## config.mk

```make
export PLATFORM = asap7
export DESIGN_NAME = univ_shift_reg
export DESIGN_NICKNAME = d
export VERILOG_FILES = /design/src/rtl/univ_shift_pkg.sv /design/src/rtl/usr_burst_ctrl.sv /design/src/rtl/univ_shift_reg.sv
export SDC_FILE = /design/constraint.sdc
export NUM_CORES = 1
export LEC_CHECK = 0
export BUFFER_PORTS_ARGS = -buffer_cell BUFx4_ASAP7_75t_R
export CORE_MARGIN = 1.2
export CORE_UTILIZATION = 47
export CORNER = BC
export DETAILED_ROUTE_END_ITERATION = 10
export PLACE_DENSITY = 0.81
export SLEW_MARGIN = 20
export SYNTH_ARGS = -nofsm -noshare
export SYNTH_HDL_FRONTEND = slang
export SYNTH_HIERARCHICAL = 1
export SYNTH_MINIMUM_KEEP_SIZE = 0
export SYNTH_SLANG_ARGS = --single-unit
```

## constraint.sdc

```tcl
# times in ps, capacitances in fF
create_clock -name clk -period 165 [get_ports clk]
set_clock_uncertainty 10 [all_clocks]
set_input_delay 24.75 -clock clk [delete_from_list [all_inputs] [get_ports clk]]
set_output_delay 24.75 -clock clk [all_outputs]
set_load 3 [all_outputs]
```

## src/rtl/univ_shift_pkg.sv

```systemverilog
// Shared encodings for the universal shift register: per-cycle mode codes and burst FSM states.
// No logic lives here; the package is imported by the controller and the top level.
package univ_shift_pkg;

  typedef enum logic [1:0] {
    MODE_HOLD = 2'b00,
    MODE_SHR  = 2'b01,
    MODE_SHL  = 2'b10,
    MODE_LOAD = 2'b11
  } mode_e;

  typedef enum logic {
    ST_IDLE  = 1'b0,
    ST_BURST = 1'b1
  } state_e;

  localparam logic DIR_RIGHT = 1'b0;
  localparam logic DIR_LEFT  = 1'b1;

endpackage

```

## src/rtl/usr_burst_ctrl.sv

```systemverilog
// Burst engine: latches a clamped shift count and direction on start, then enables one shift per cycle.
// Latency: start at edge k gives shifts at k+1..k+n and a registered done pulse after k+n; inputs ignored while busy.
module usr_burst_ctrl
  import univ_shift_pkg::*;
#(
  parameter int WIDTH = 4,
  parameter int CNT_W = $clog2(WIDTH + 1)
) (
  input  logic             clk,
  input  logic             rst,
  input  logic             start,
  input  logic [CNT_W-1:0] count,
  input  logic             dir,
  output logic             shift_en,
  output logic             shift_left,
  output logic             mode_en,
  output logic             busy,
  output logic             done
);

  state_e           state_q, state_d;
  logic [CNT_W-1:0] cnt_q, cnt_d;
  logic             dir_q, dir_d;
  logic             done_q, done_d;
  logic [CNT_W-1:0] count_clamped;

  assign count_clamped = (count > CNT_W'(WIDTH)) ? CNT_W'(WIDTH) : count;

  always_comb begin
    state_d = state_q;
    cnt_d   = cnt_q;
    dir_d   = dir_q;
    done_d  = 1'b0;
    case (state_q)
      ST_IDLE: begin
        if (start) begin
          if (count_clamped != '0) begin
            state_d = ST_BURST;
            cnt_d   = count_clamped;
            dir_d   = dir;
          end else begin
            // A zero-length burst still owes its requester a completion pulse.
            done_d = 1'b1;
          end
        end
      end
      ST_BURST: begin
        cnt_d = cnt_q - CNT_W'(1);
        if (cnt_q == CNT_W'(1)) begin
          state_d = ST_IDLE;
          done_d  = 1'b1;
        end
      end
      default: state_d = ST_IDLE;
    endcase
  end

  always_ff @(posedge clk or negedge rst) begin
    if (!rst) begin
      state_q <= ST_IDLE;
      cnt_q   <= '0;
      dir_q   <= DIR_RIGHT;
      done_q  <= 1'b0;
    end else begin
      state_q <= state_d;
      cnt_q   <= cnt_d;
      dir_q   <= dir_d;
      done_q  <= done_d;
    end
  end

  assign shift_en   = (state_q == ST_BURST);
  assign shift_left = dir_q;
  assign mode_en    = (state_q == ST_IDLE) && !start;
  assign busy       = (state_q == ST_BURST);
  assign done       = done_q;

endmodule

```

## src/rtl/univ_shift_reg.sv

```systemverilog
// Universal shift register: hold / shift right / shift left / load per cycle, plus autonomous shift bursts.
// Mode ops visible after the sampling edge; during a burst mode/start are ignored. UNIV_SHIFT_ROTATE_EN adds rot.
module univ_shift_reg
  import univ_shift_pkg::*;
#(
  parameter  int WIDTH = 4,
  localparam int CNT_W = $clog2(WIDTH + 1)
) (
  input  logic             clk,
  input  logic             rst,
  input  logic [1:0]       mode,
  input  logic [WIDTH-1:0] I,
  input  logic             sin_r,
  input  logic             sin_l,
  input  logic             start,
  input  logic [CNT_W-1:0] count,
  input  logic             dir,
`ifdef UNIV_SHIFT_ROTATE_EN
  input  logic             rot,
`endif
  output logic [WIDTH-1:0] A,
  output logic             sout_r,
  output logic             sout_l,
  output logic             busy,
  output logic             done
);

  logic [WIDTH-1:0] a_q, a_d;
  logic [WIDTH-1:0] shr_val, shl_val;
  logic             fill_r, fill_l;
  logic             shift_en, shift_left, mode_en;

  usr_burst_ctrl #(
    .WIDTH (WIDTH),
    .CNT_W (CNT_W)
  ) u_burst_ctrl (
    .clk        (clk),
    .rst        (rst),
    .start      (start),
    .count      (count),
    .dir        (dir),
    .shift_en   (shift_en),
    .shift_left (shift_left),
    .mode_en    (mode_en),
    .busy       (busy),
    .done       (done)
  );

`ifdef UNIV_SHIFT_ROTATE_EN
  // Rotation feeds the bit falling off the far end back in, for both mode and burst shifts.
  assign fill_r = rot ? a_q[0]       : sin_r;
  assign fill_l = rot ? a_q[WIDTH-1] : sin_l;
`else
  assign fill_r = sin_r;
  assign fill_l = sin_l;
`endif

  assign shr_val = {fill_r, a_q[WIDTH-1:1]};
  assign shl_val = {a_q[WIDTH-2:0], fill_l};

  always_comb begin
    a_d = a_q;
    if (shift_en) begin
      a_d = shift_left ? shl_val : shr_val;
    end else if (mode_en) begin
      case (mode_e'(mode))
        MODE_SHR:  a_d = shr_val;
        MODE_SHL:  a_d = shl_val;
        MODE_LOAD: a_d = I;
        default:   a_d = a_q;
      endcase
    end
  end

  always_ff @(posedge clk or negedge rst) begin
    if (!rst) begin
      a_q <= '0;
    end else begin
      a_q <= a_d;
    end
  end

  assign A      = a_q;
  assign sout_r = a_q[0];
  assign sout_l = a_q[WIDTH-1];

endmodule

```

After elaboration in Yosys (flattened, before gate mapping)
Cells that the tools add are included.
- register bits: 10
- bits of input ports: 15
- add/subtract/negate cells: 1
- magnitude comparators: 1
- equal/unequal tests: 6
- muxes and demuxes: 16
- bitwise gates (word level): 1
- reductions and logical operators: 8
- operator list (kind ; number):
    4-bit 2-to-1 mux ; 3
    4-bit one-hot mux with 3 select lines ; 1
    3-bit 2-to-1 mux ; 3
    1-bit 2-to-1 mux ; 6
    3-bit one-hot mux with 2 select lines ; 1
    2-bit equality test (second input constant) ; 2
    1-bit one-hot mux with 2 select lines ; 2
    2-bit AND reduction ; 2
    4-bit nonzero test ; 1
    3-bit by 1-bit equality test with 1-bit output (second input constant) ; 1
    3-bit greater-than comparator (second input constant) ; 1
    3-bit AND reduction ; 1
    3-bit nonzero test ; 1
    3-bit by 1-bit subtractor with 3-bit output (second input constant) ; 1
    2-bit by 1-bit equality test with 1-bit output (second input constant) ; 1
    2-bit by 1-bit inequality test with 1-bit output (second input constant) ; 1
    2-bit inequality test (second input constant) ; 1
    2-bit nonzero test ; 1
    1-bit logical AND ; 1
    1-bit zero test ; 1
    1-bit inverter ; 1

Depth between registers and ports, before layout
Gate-level depths: netlist (run 1).
- word-level depth: 6
- gate-level depth with buffers: 6
- depth with buffers taken out: 5

Hierarchy
Netlist (run 1), hierarchy kept.
- modules (own cells, without submodules) (module ; instances ; cells each ; area an instance (µm²) ; sequential area each (µm²)):
    usr_burst_ctrl ; 1 ; 39 ; 5.424 ; 2.274
    univ_shift_reg ; 1 ; 46 ; 5.278 ; 1.516

Worst setup path before layout (run 1)
Ideal clock, no wire load.
- path type: register -> register
- start: register u_burst_ctrl.state_q (netlist: u_burst_ctrl/busy)
- end: register a_q[3] (netlist: A[3])
- data arrival time: 156.9 ps
- required time: 149.1 ps
- setup slack: -7.8 ps
- cell stages (with the launch flop): 7
- buffers on the path: 2
- clock period less this slack: 172.8 ps
- cells stage by stage: DFFASRHQNx1 BUFx6f INVx3 BUFx2 INVx1 OA211x2 AO222x2
- longest elaborated chain between the ends: 4
- elaborated cells between the ends (all ways): 6
- classes of those cells: 1 x mux; 1 x bitwise; 4 x reduce/logical
- RTL lines (element ; line ; text):
    from (decl) ; usr_burst_ctrl.sv:21 ; state_e state_q, state_d;
    from (signal assigned) ; usr_burst_ctrl.sv:65 ; state_q <= state_d;
    1-bit inverter (no line) ; - ;
    1-bit logical AND ; usr_burst_ctrl.sv:74 ; assign mode_en = (state_q == ST_IDLE) && !start;
    2-bit nonzero test (no line) ; - ;
    2-bit AND reduction (no line) ; - ;
    to (signal assigned) ; univ_shift_reg.sv:77 ; a_q <= '0;
    to (signal assigned) ; univ_shift_reg.sv:79 ; a_q <= a_d;
    to (decl) ; univ_shift_reg.sv:28 ; logic [WIDTH-1:0] a_q, a_d;
Several ways; a longest one is shown, not always the timed one.
A chain may end at the register's enable or synchronous reset.

Worst setup path in the final report (run 1)
- start: register u_burst_ctrl.state_q (netlist: u_burst_ctrl/busy)
- end: output busy
- RTL lines (element ; line ; text):
    to (decl) ; univ_shift_reg.sv:24 ; output logic busy,
No word-level cell between the ends.

==> key figures, run 1 <==
Worst setup path
  – Critical-path maximum fanout: 10
  – WP data required: 130 ps
  – Buf/Inv on CP: 3
  – CP max-delay cell: DFFASRHQNx1
  – Startpoint Class: flop
  – CP arrival: 125 ps
  – Worst path max stage delay: 46 ps
  – Worst reg-to-reg path cell count: 5
  – Critical R2R Capture: A[3]
  – Crit path cell chain: BUFx6f > INVx5 > BUFx4
  – Endpoint class of the critical path: output port
  – Crit-path leading delay family: buffers and inverters
  – R2R Setup Slk: 7 ps
  – CP Class: flop to output port
  – Reg2reg start: u_burst_ctrl/busy

Placed design
  – Placer Congestion: 0.4642
  – PortBufs: 22
  – Dpl hpwl: 184.7 um
  – Pre-CTS WS: 10.58 ps

Synthesis
  – Adder-Cell Fraction of Synth Area: 0%
  – XOR/XNOR Fraction of Synth Area: 0%
  – Seq/Total Area, Yosys: 35.42%
  – Synth Register Bits: 10
  – Synth Area per Inst: 0.1259 sq um
  – Cell taking the most area after synthesis: DFFASRHQNx1
  – Largest family of logic cells by synthesized area: compound AO/OA/AOI/OAI gates
  – Synth area leaders: DFFASRHQNx1 35%, OA211x2 8.7%, INVx1 6.9%
  – Syn Inst Count: 85
  – Post-synthesis compound-gate area fraction: 32.43%
  – Synthesized area: 10.70 sq um
  – Ys Warns: 33
  – Top cell type's share of synthesized area: 35.42%
  – Yosys cell types: 24
  – Simple-gate share of the synthesized area: 18.26%

Global route
  – Global-route wire length before repair: 375 um
  – Vias in the first global route: 909
  – Routing usage on M2: 10.60%
  – GRT overflow: 0
  – M3 usage: 12.74%
  – GRT Total Usage: 5.751%
  – Largest net degree at the start of global routing: 11
  – M4 usage: 1.818%
  – GRT busiest layer: M3

Drt
  – DR iter-0 viols: 34
  – Final wirelength: 218 um
  – Vias: 888
  – Antenna Violating Nets Remaining: 0
  – DRC violations left: 0
  – Drt first pass iters: 2
  – Post-DR vias/cell: 5.881
  – Routed wire length per instance: 1.444 um

Timing
  – Crit share post-route: 97.01%
  – Final setup margin: 4.938 ps
  – Setup violators final: 0
  – Rel. slew slack: 85.73%
  – Worst Tran Pin Value: 45.68 ps
  – RSZ-0062 raised after global routing: no
  – Crit path time final: 160.1 ps
  – Final Hold Violating Endpoints: 0
  – Slew Limit Fails: 0
  – Setup tns final: 0 ps
  – Fmax achieved: 6.248 GHz

Floorplanning
  – # IOs: 23
  – Initial Util: 49.63%
  – Core ar.: 21.56 sq um
  – DIE AREA: 51.42 sq um
  – Core Rows: 17
  – Die Width: 7.171 um
  – Height of the die: 7.171 um

Cells and area
  – Most common cell after layout, fill and taps aside: BUFx4
  – Proportion of layout cells with a drive suffix above 1: 46.15%
  – Area delta synth->final: 34.74%
  – Most frequent cells in the layout: 22 x BUFx4, 17 x INVx1, 10 x DFFASRHQNx1, 10 x TIEHIx1, 8 x OA211x2
  – Fill count: 136
  – Sequential Area: 3.791 sq um
  – Area of the multi-input gates: 5.424 sq um
  – Final Net Count: 134
  – Antenna diode count: 0

Clock tree
  – CTS max path bufs: 2
  – CTS Buf Count: 3
  – Clock slew at reported path FFs: 14 ps
  – CTS Root Cell: BUFx2
  – TritonCTS clock tree: built
  – Post-CTS setup buffers: 0
  – CTS HTree Levels: 1
  – Worst skew pair latency: 28 ps
  – # clock sinks: 10

Outcome
  – Status: finished clean

Min path
  – Worst Hold End: u_burst_ctrl/shift_left
  – Min-delay src: dir
  – Hold path depth: 2
  – HP Class: primary input to flop

Power
  – Lkg Pwr: 7.346 nW
  – Peak supply drop: 0.01250 V
  – Total power: 0.0006190 W
  – Pwr dens: 42,930 mW/mm^2

Flow run
  – MaxCap Viol Count: 0
registers in the layout, indices dropped and copies added (netlist names):
name,count
A,4
u_burst_ctrl/cnt_q,3
u_burst_ctrl/busy,1
u_burst_ctrl/done,1
u_burst_ctrl/shift_left,1
synthesized netlist by cell type (all sizes together):
master / count
AO33: 1
AO22: 1
OA211: 8
AOI21: 2
OR4: 1
NAND2: 5
TIEHI: 2
DFFASRHQN: 10
OR3: 1
AND2: 6
AO221: 1
INV: 18
AO21: 7
OA21: 2
BUF: 6
AND3: 1
AO222: 4
AND4: 2
AOI211: 2
NOR2: 5
cell families (layout without fill, tap and decap cells):
kind of cell,Yosys count,after routing
compound gates,28,28
buf+inv,24,48
flops,10,10
other cells,2,10
simple gates,21,21
area by class of cell:
type | count | share of cell area (%)
timing repair buffer | 27 | 18.81
sequential | 10 | 26.29
clock buffer | 3 | 1.517
tap | 34 | 6.876
tie | 10 | 3.033
multi-input combinational | 49 | 37.61
inverter | 18 | 5.865
worst register-to-register path, stage by stage (launching register included):
cell and delay [ps]:
DFFASRHQNx1 46, BUFx6f 20, INVx5 10, INVx1 11, OA211x2 29, AO222x2 29
layer usage:
layer	wire length [um]	vias to the layer above	part of all wire, %
M5	14	0	6.4
M3	115	52	53
M6	0	0	0
M4	12	24	5.5
M7	0	-	0
M1	-	347	-
M2	75	465	34
where the power goes:
part | switching [W] | internal [W] | leakage [nW]
logic | 0.000172 | 0.000199 | 6.06
clock network | 0.0000292 | 0.0000245 | 0.130
registers | 0.0000411 | 0.000153 | 1.15
total | 0.000243 | 0.000376 | 7.35
repair_timing:
| item | 4_1_cts | 5_1_grt |
|---|---|---|
| resized for setup | 0 | 0 |
| hold endpoints to repair | 10 | 0 |
| hold buffers | 2 | 0 |
| setup endpoints to repair | 0 | 0 |
how the worst max path moves through the flow:
stage                           start   end  slack (ps)  cells past startpoint
floorplan           u_burst_ctrl/busy  A[3]           2                      6
global placement                start  A[1]          12                      6
detailed placement  u_burst_ctrl/busy  A[3]          11                      5
CTS                 u_burst_ctrl/busy  busy           5                      3
global route        u_burst_ctrl/busy  busy           1                      3
finish              u_burst_ctrl/busy  busy           5                      3
metrics by stage:
| step | hold WS [ps] | instances | instance area (sq um) | utilization, % |
|---|---|---|---|---|
| after global routing | 4.834 | 151 | 14.42 | 66.87 |
| after detailed placement | 23.49 | 146 | 14.06 | 65.18 |
| final | 5.420 | 151 | 14.42 | 66.87 |
| after floorplan | -2.154 | 93 | 11.12 | - |
| after global placement | 23.39 | 146 | 14.06 | 65.18 |
| after CTS | 5.276 | 151 | 14.42 | 66.87 |
No activity file was read; power rests on OpenSTA's default activity.
==> run 2: changes to the inputs <==
--- a/config.mk
+++ b/config.mk
@@ -6,11 +6,12 @@
 export NUM_CORES = 1
 export LEC_CHECK = 0
 export BUFFER_PORTS_ARGS = -buffer_cell BUFx4_ASAP7_75t_R
+export CORE_ASPECT_RATIO = 0.8
 export CORE_MARGIN = 1.2
-export CORE_UTILIZATION = 47
+export CORE_UTILIZATION = 30
 export CORNER = BC
 export DETAILED_ROUTE_END_ITERATION = 10
-export PLACE_DENSITY = 0.81
+export PLACE_DENSITY = 0.59
 export SLEW_MARGIN = 20
 export SYNTH_ARGS = -nofsm -noshare
 export SYNTH_HDL_FRONTEND = slang
==> run 2 against run 1 <==
Compared with the run above: highest routed layer unchanged; sequential power about the same; fmax increased by 0.44%; largest cell class unchanged; largest power group unchanged; power decreased by 0.25%.
==> key figures, run 2 (synthesized netlist as in run 1, its figures left out) <==
Power
  – Lkg Pwr: 7.342 nW
  – Sequential share of power: 31.4%
  – Pwr dens: 42,390 mW/mm^2
  – Gate power share: 59.9%
  – Cell internal pwr: 0.0003766 W
  – Peak supply drop: 0.006470 V
  – Net Sw Frac: 39.01%
  – Clock power frac: 8.7%
  – Switching power: 0.0002409 W

Floorplanning
  – Initial Util: 31.67%
  – Core ar.: 33.80 sq um
  – DIE AREA: 70.27 sq um
  – Height of the die: 7.742 um
  – Die Width: 9.077 um
  – # IOs: 23
  – Core Rows: 19

Drt
  – WL M3: 94 um
  – DR iter-0 viols: 38
  – Final wirelength: 216 um
  – Antenna Violating Nets Remaining: 0
  – Drt first pass iters: 3
  – Routed wire length per instance: 1.394 um
  – Post-DR vias/cell: 5.652
  – DRC violations left: 0
  – Vias: 876
  – DRT M2 WL: 81 um
  – M4 WL: 16 um

Timing
  – Slew Limit Fails: 0
  – RSZ-0062 raised after global routing: no
  – Final setup margin: 5.635 ps
  – Setup tns final: 0 ps
  – Setup violators final: 0
  – Final Hold Violating Endpoints: 0
  – Crit path time final: 159.4 ps
  – Fmax achieved: 6.275 GHz
  – Worst Tran Pin Value: 45.04 ps
  – Crit share post-route: 96.58%
  – Rel. slew slack: 85.92%

Flow run
  – MaxCap Viol Count: 0

Global route
  – Largest net degree at the start of global routing: 15
  – GRT overflow: 0
  – Global-route wire length before repair: 363 um
  – Vias in the first global route: 858
  – GRT Total Usage: 4.072%

Worst setup path
  – WP data required: 130 ps
  – Crit path cell chain: BUFx6f > INVx5 > BUFx4f
  – Worst Setup SP: u_burst_ctrl/busy
  – Endpoint class of the critical path: output port
  – Startpoint Class: flop
  – CP Class: flop to output port
  – CP max-delay cell: DFFASRHQNx1
  – CP arrival: 125 ps
  – Critical-path maximum fanout: 14
  – Reg2reg start: u_burst_ctrl/busy
  – Worst path max stage delay: 48 ps
  – R2R Setup Slk: 7 ps
  – Critical R2R Capture: A[1]
  – CP endpoint: busy
  – Worst reg-to-reg path cell count: 4

Cells and area
  – Most frequent cells in the layout: 21 x BUFx4, 16 x INVx1, 10 x DFFASRHQNx1, 10 x TIEHIx1, 8 x OA211x2
  – Area of the multi-input gates: 5.424 sq um
  – Non-filler instance count after layout: 155
  – Max FFs per register: 4
  – Area delta synth->final: 36.10%
  – Fill count: 188
  – Sequential Area: 3.791 sq um
  – Antenna diode count: 0
  – Final Net Count: 134
  – Proportion of layout cells with a drive suffix above 1: 47.01%
  – Most common cell after layout, fill and taps aside: BUFx4

Placed design
  – PortBufs: 22
  – Pre-CTS WS: 8.835 ps
  – Placed Cells: 150
  – Dpl hpwl: 176.7 um
  – Placer Congestion: 0.4816

Clock tree
  – CTS Buf Count: 3
  – Worst skew pair latency: 28 ps
  – TritonCTS clock tree: built
  – CTS Root Cell: BUFx2
  – CTS HTree Levels: 1
  – Clock slew at reported path FFs: 13 ps
  – CTS max path bufs: 2
  – # clock sinks: 10

Min path
  – HP Class: primary input to flop

Outcome
  – Status: finished clean
[run 2: worst min-delay path by stage]
stage          start  cells past startpoint                       to  slack, ps
4_1_cts          dir                      2  u_burst_ctrl/shift_left          4
5_1_grt          dir                      2  u_burst_ctrl/shift_left          3
2_1_floorplan    rst                      0                     A[0]         -2
3_3_place_gp     rst                      1        u_burst_ctrl/done         23
6_report         dir                      2  u_burst_ctrl/shift_left          5
3_5_place_dp     rst                      1        u_burst_ctrl/done         24
[run 2: layout make-up]
cell class                 count  share of cell area, %
multi-input combinational     49                  37.24
sequential                    10                  26.03
timing repair buffer          27                  18.72
tap                           38                  7.608
inverter                      18                  5.906
tie                           10                  3.003
clock buffer                   3                  1.502
[run 2: metal layers]
layer | share of wire [%] | GRT usage, % | up-vias
M7 | 0 | 0 | -
M6 | 0 | 0 | 0
M5 | 11 | 2.928 | 0
M4 | 7.4 | 1.630 | 20
M3 | 44 | 7.054 | 53
M2 | 38 | 8.633 | 456
M1 | - | - | 347
[run 2: worst max-delay path, delay by kind of cell (launching register included)]
family,cells,cell delay [ps]
DFF,1,48
buffers and inverters,3,46
[run 2: timing repair]
item | in CTS | in global routing
hold buffers | 2 | 0
setup buffers | 1 | 0
cloned | 0 | 0
endpoints found under the hold margin | 10 | 0
setup endpoints to repair | 1 | 4
gates resized for setup | 0 | 2
[run 2: through the flow]
| step | instance area, sq um | util (%) | power (W) | hold WS [ps] |
|---|---|---|---|---|
| after floorplan | 11.12 | - | 0.0004819 | -2.154 |
| after global placement | 14.23 | 42.11 | 0.0005698 | 23.46 |
| after detailed placement | 14.23 | 42.11 | 0.0005693 | 23.98 |
| after CTS | 14.54 | 43.01 | 0.0006197 | 4.337 |
| after global routing | 14.57 | 43.10 | 0.0006461 | 2.889 |
| final | 14.57 | 43.10 | 0.0006174 | 5.026 |
[run 2: power groups by stage]
stage	clock, W	sequential (W)	combinational (W)
CTS	0.0000551	0.000194	0.000371
finish	0.0000536	0.000194	0.000370
detailed placement	0	0.000196	0.000373
floorplan	0	0.000189	0.000292
global route	0.0000593	0.000198	0.000389
global placement	0	0.000196	0.000373
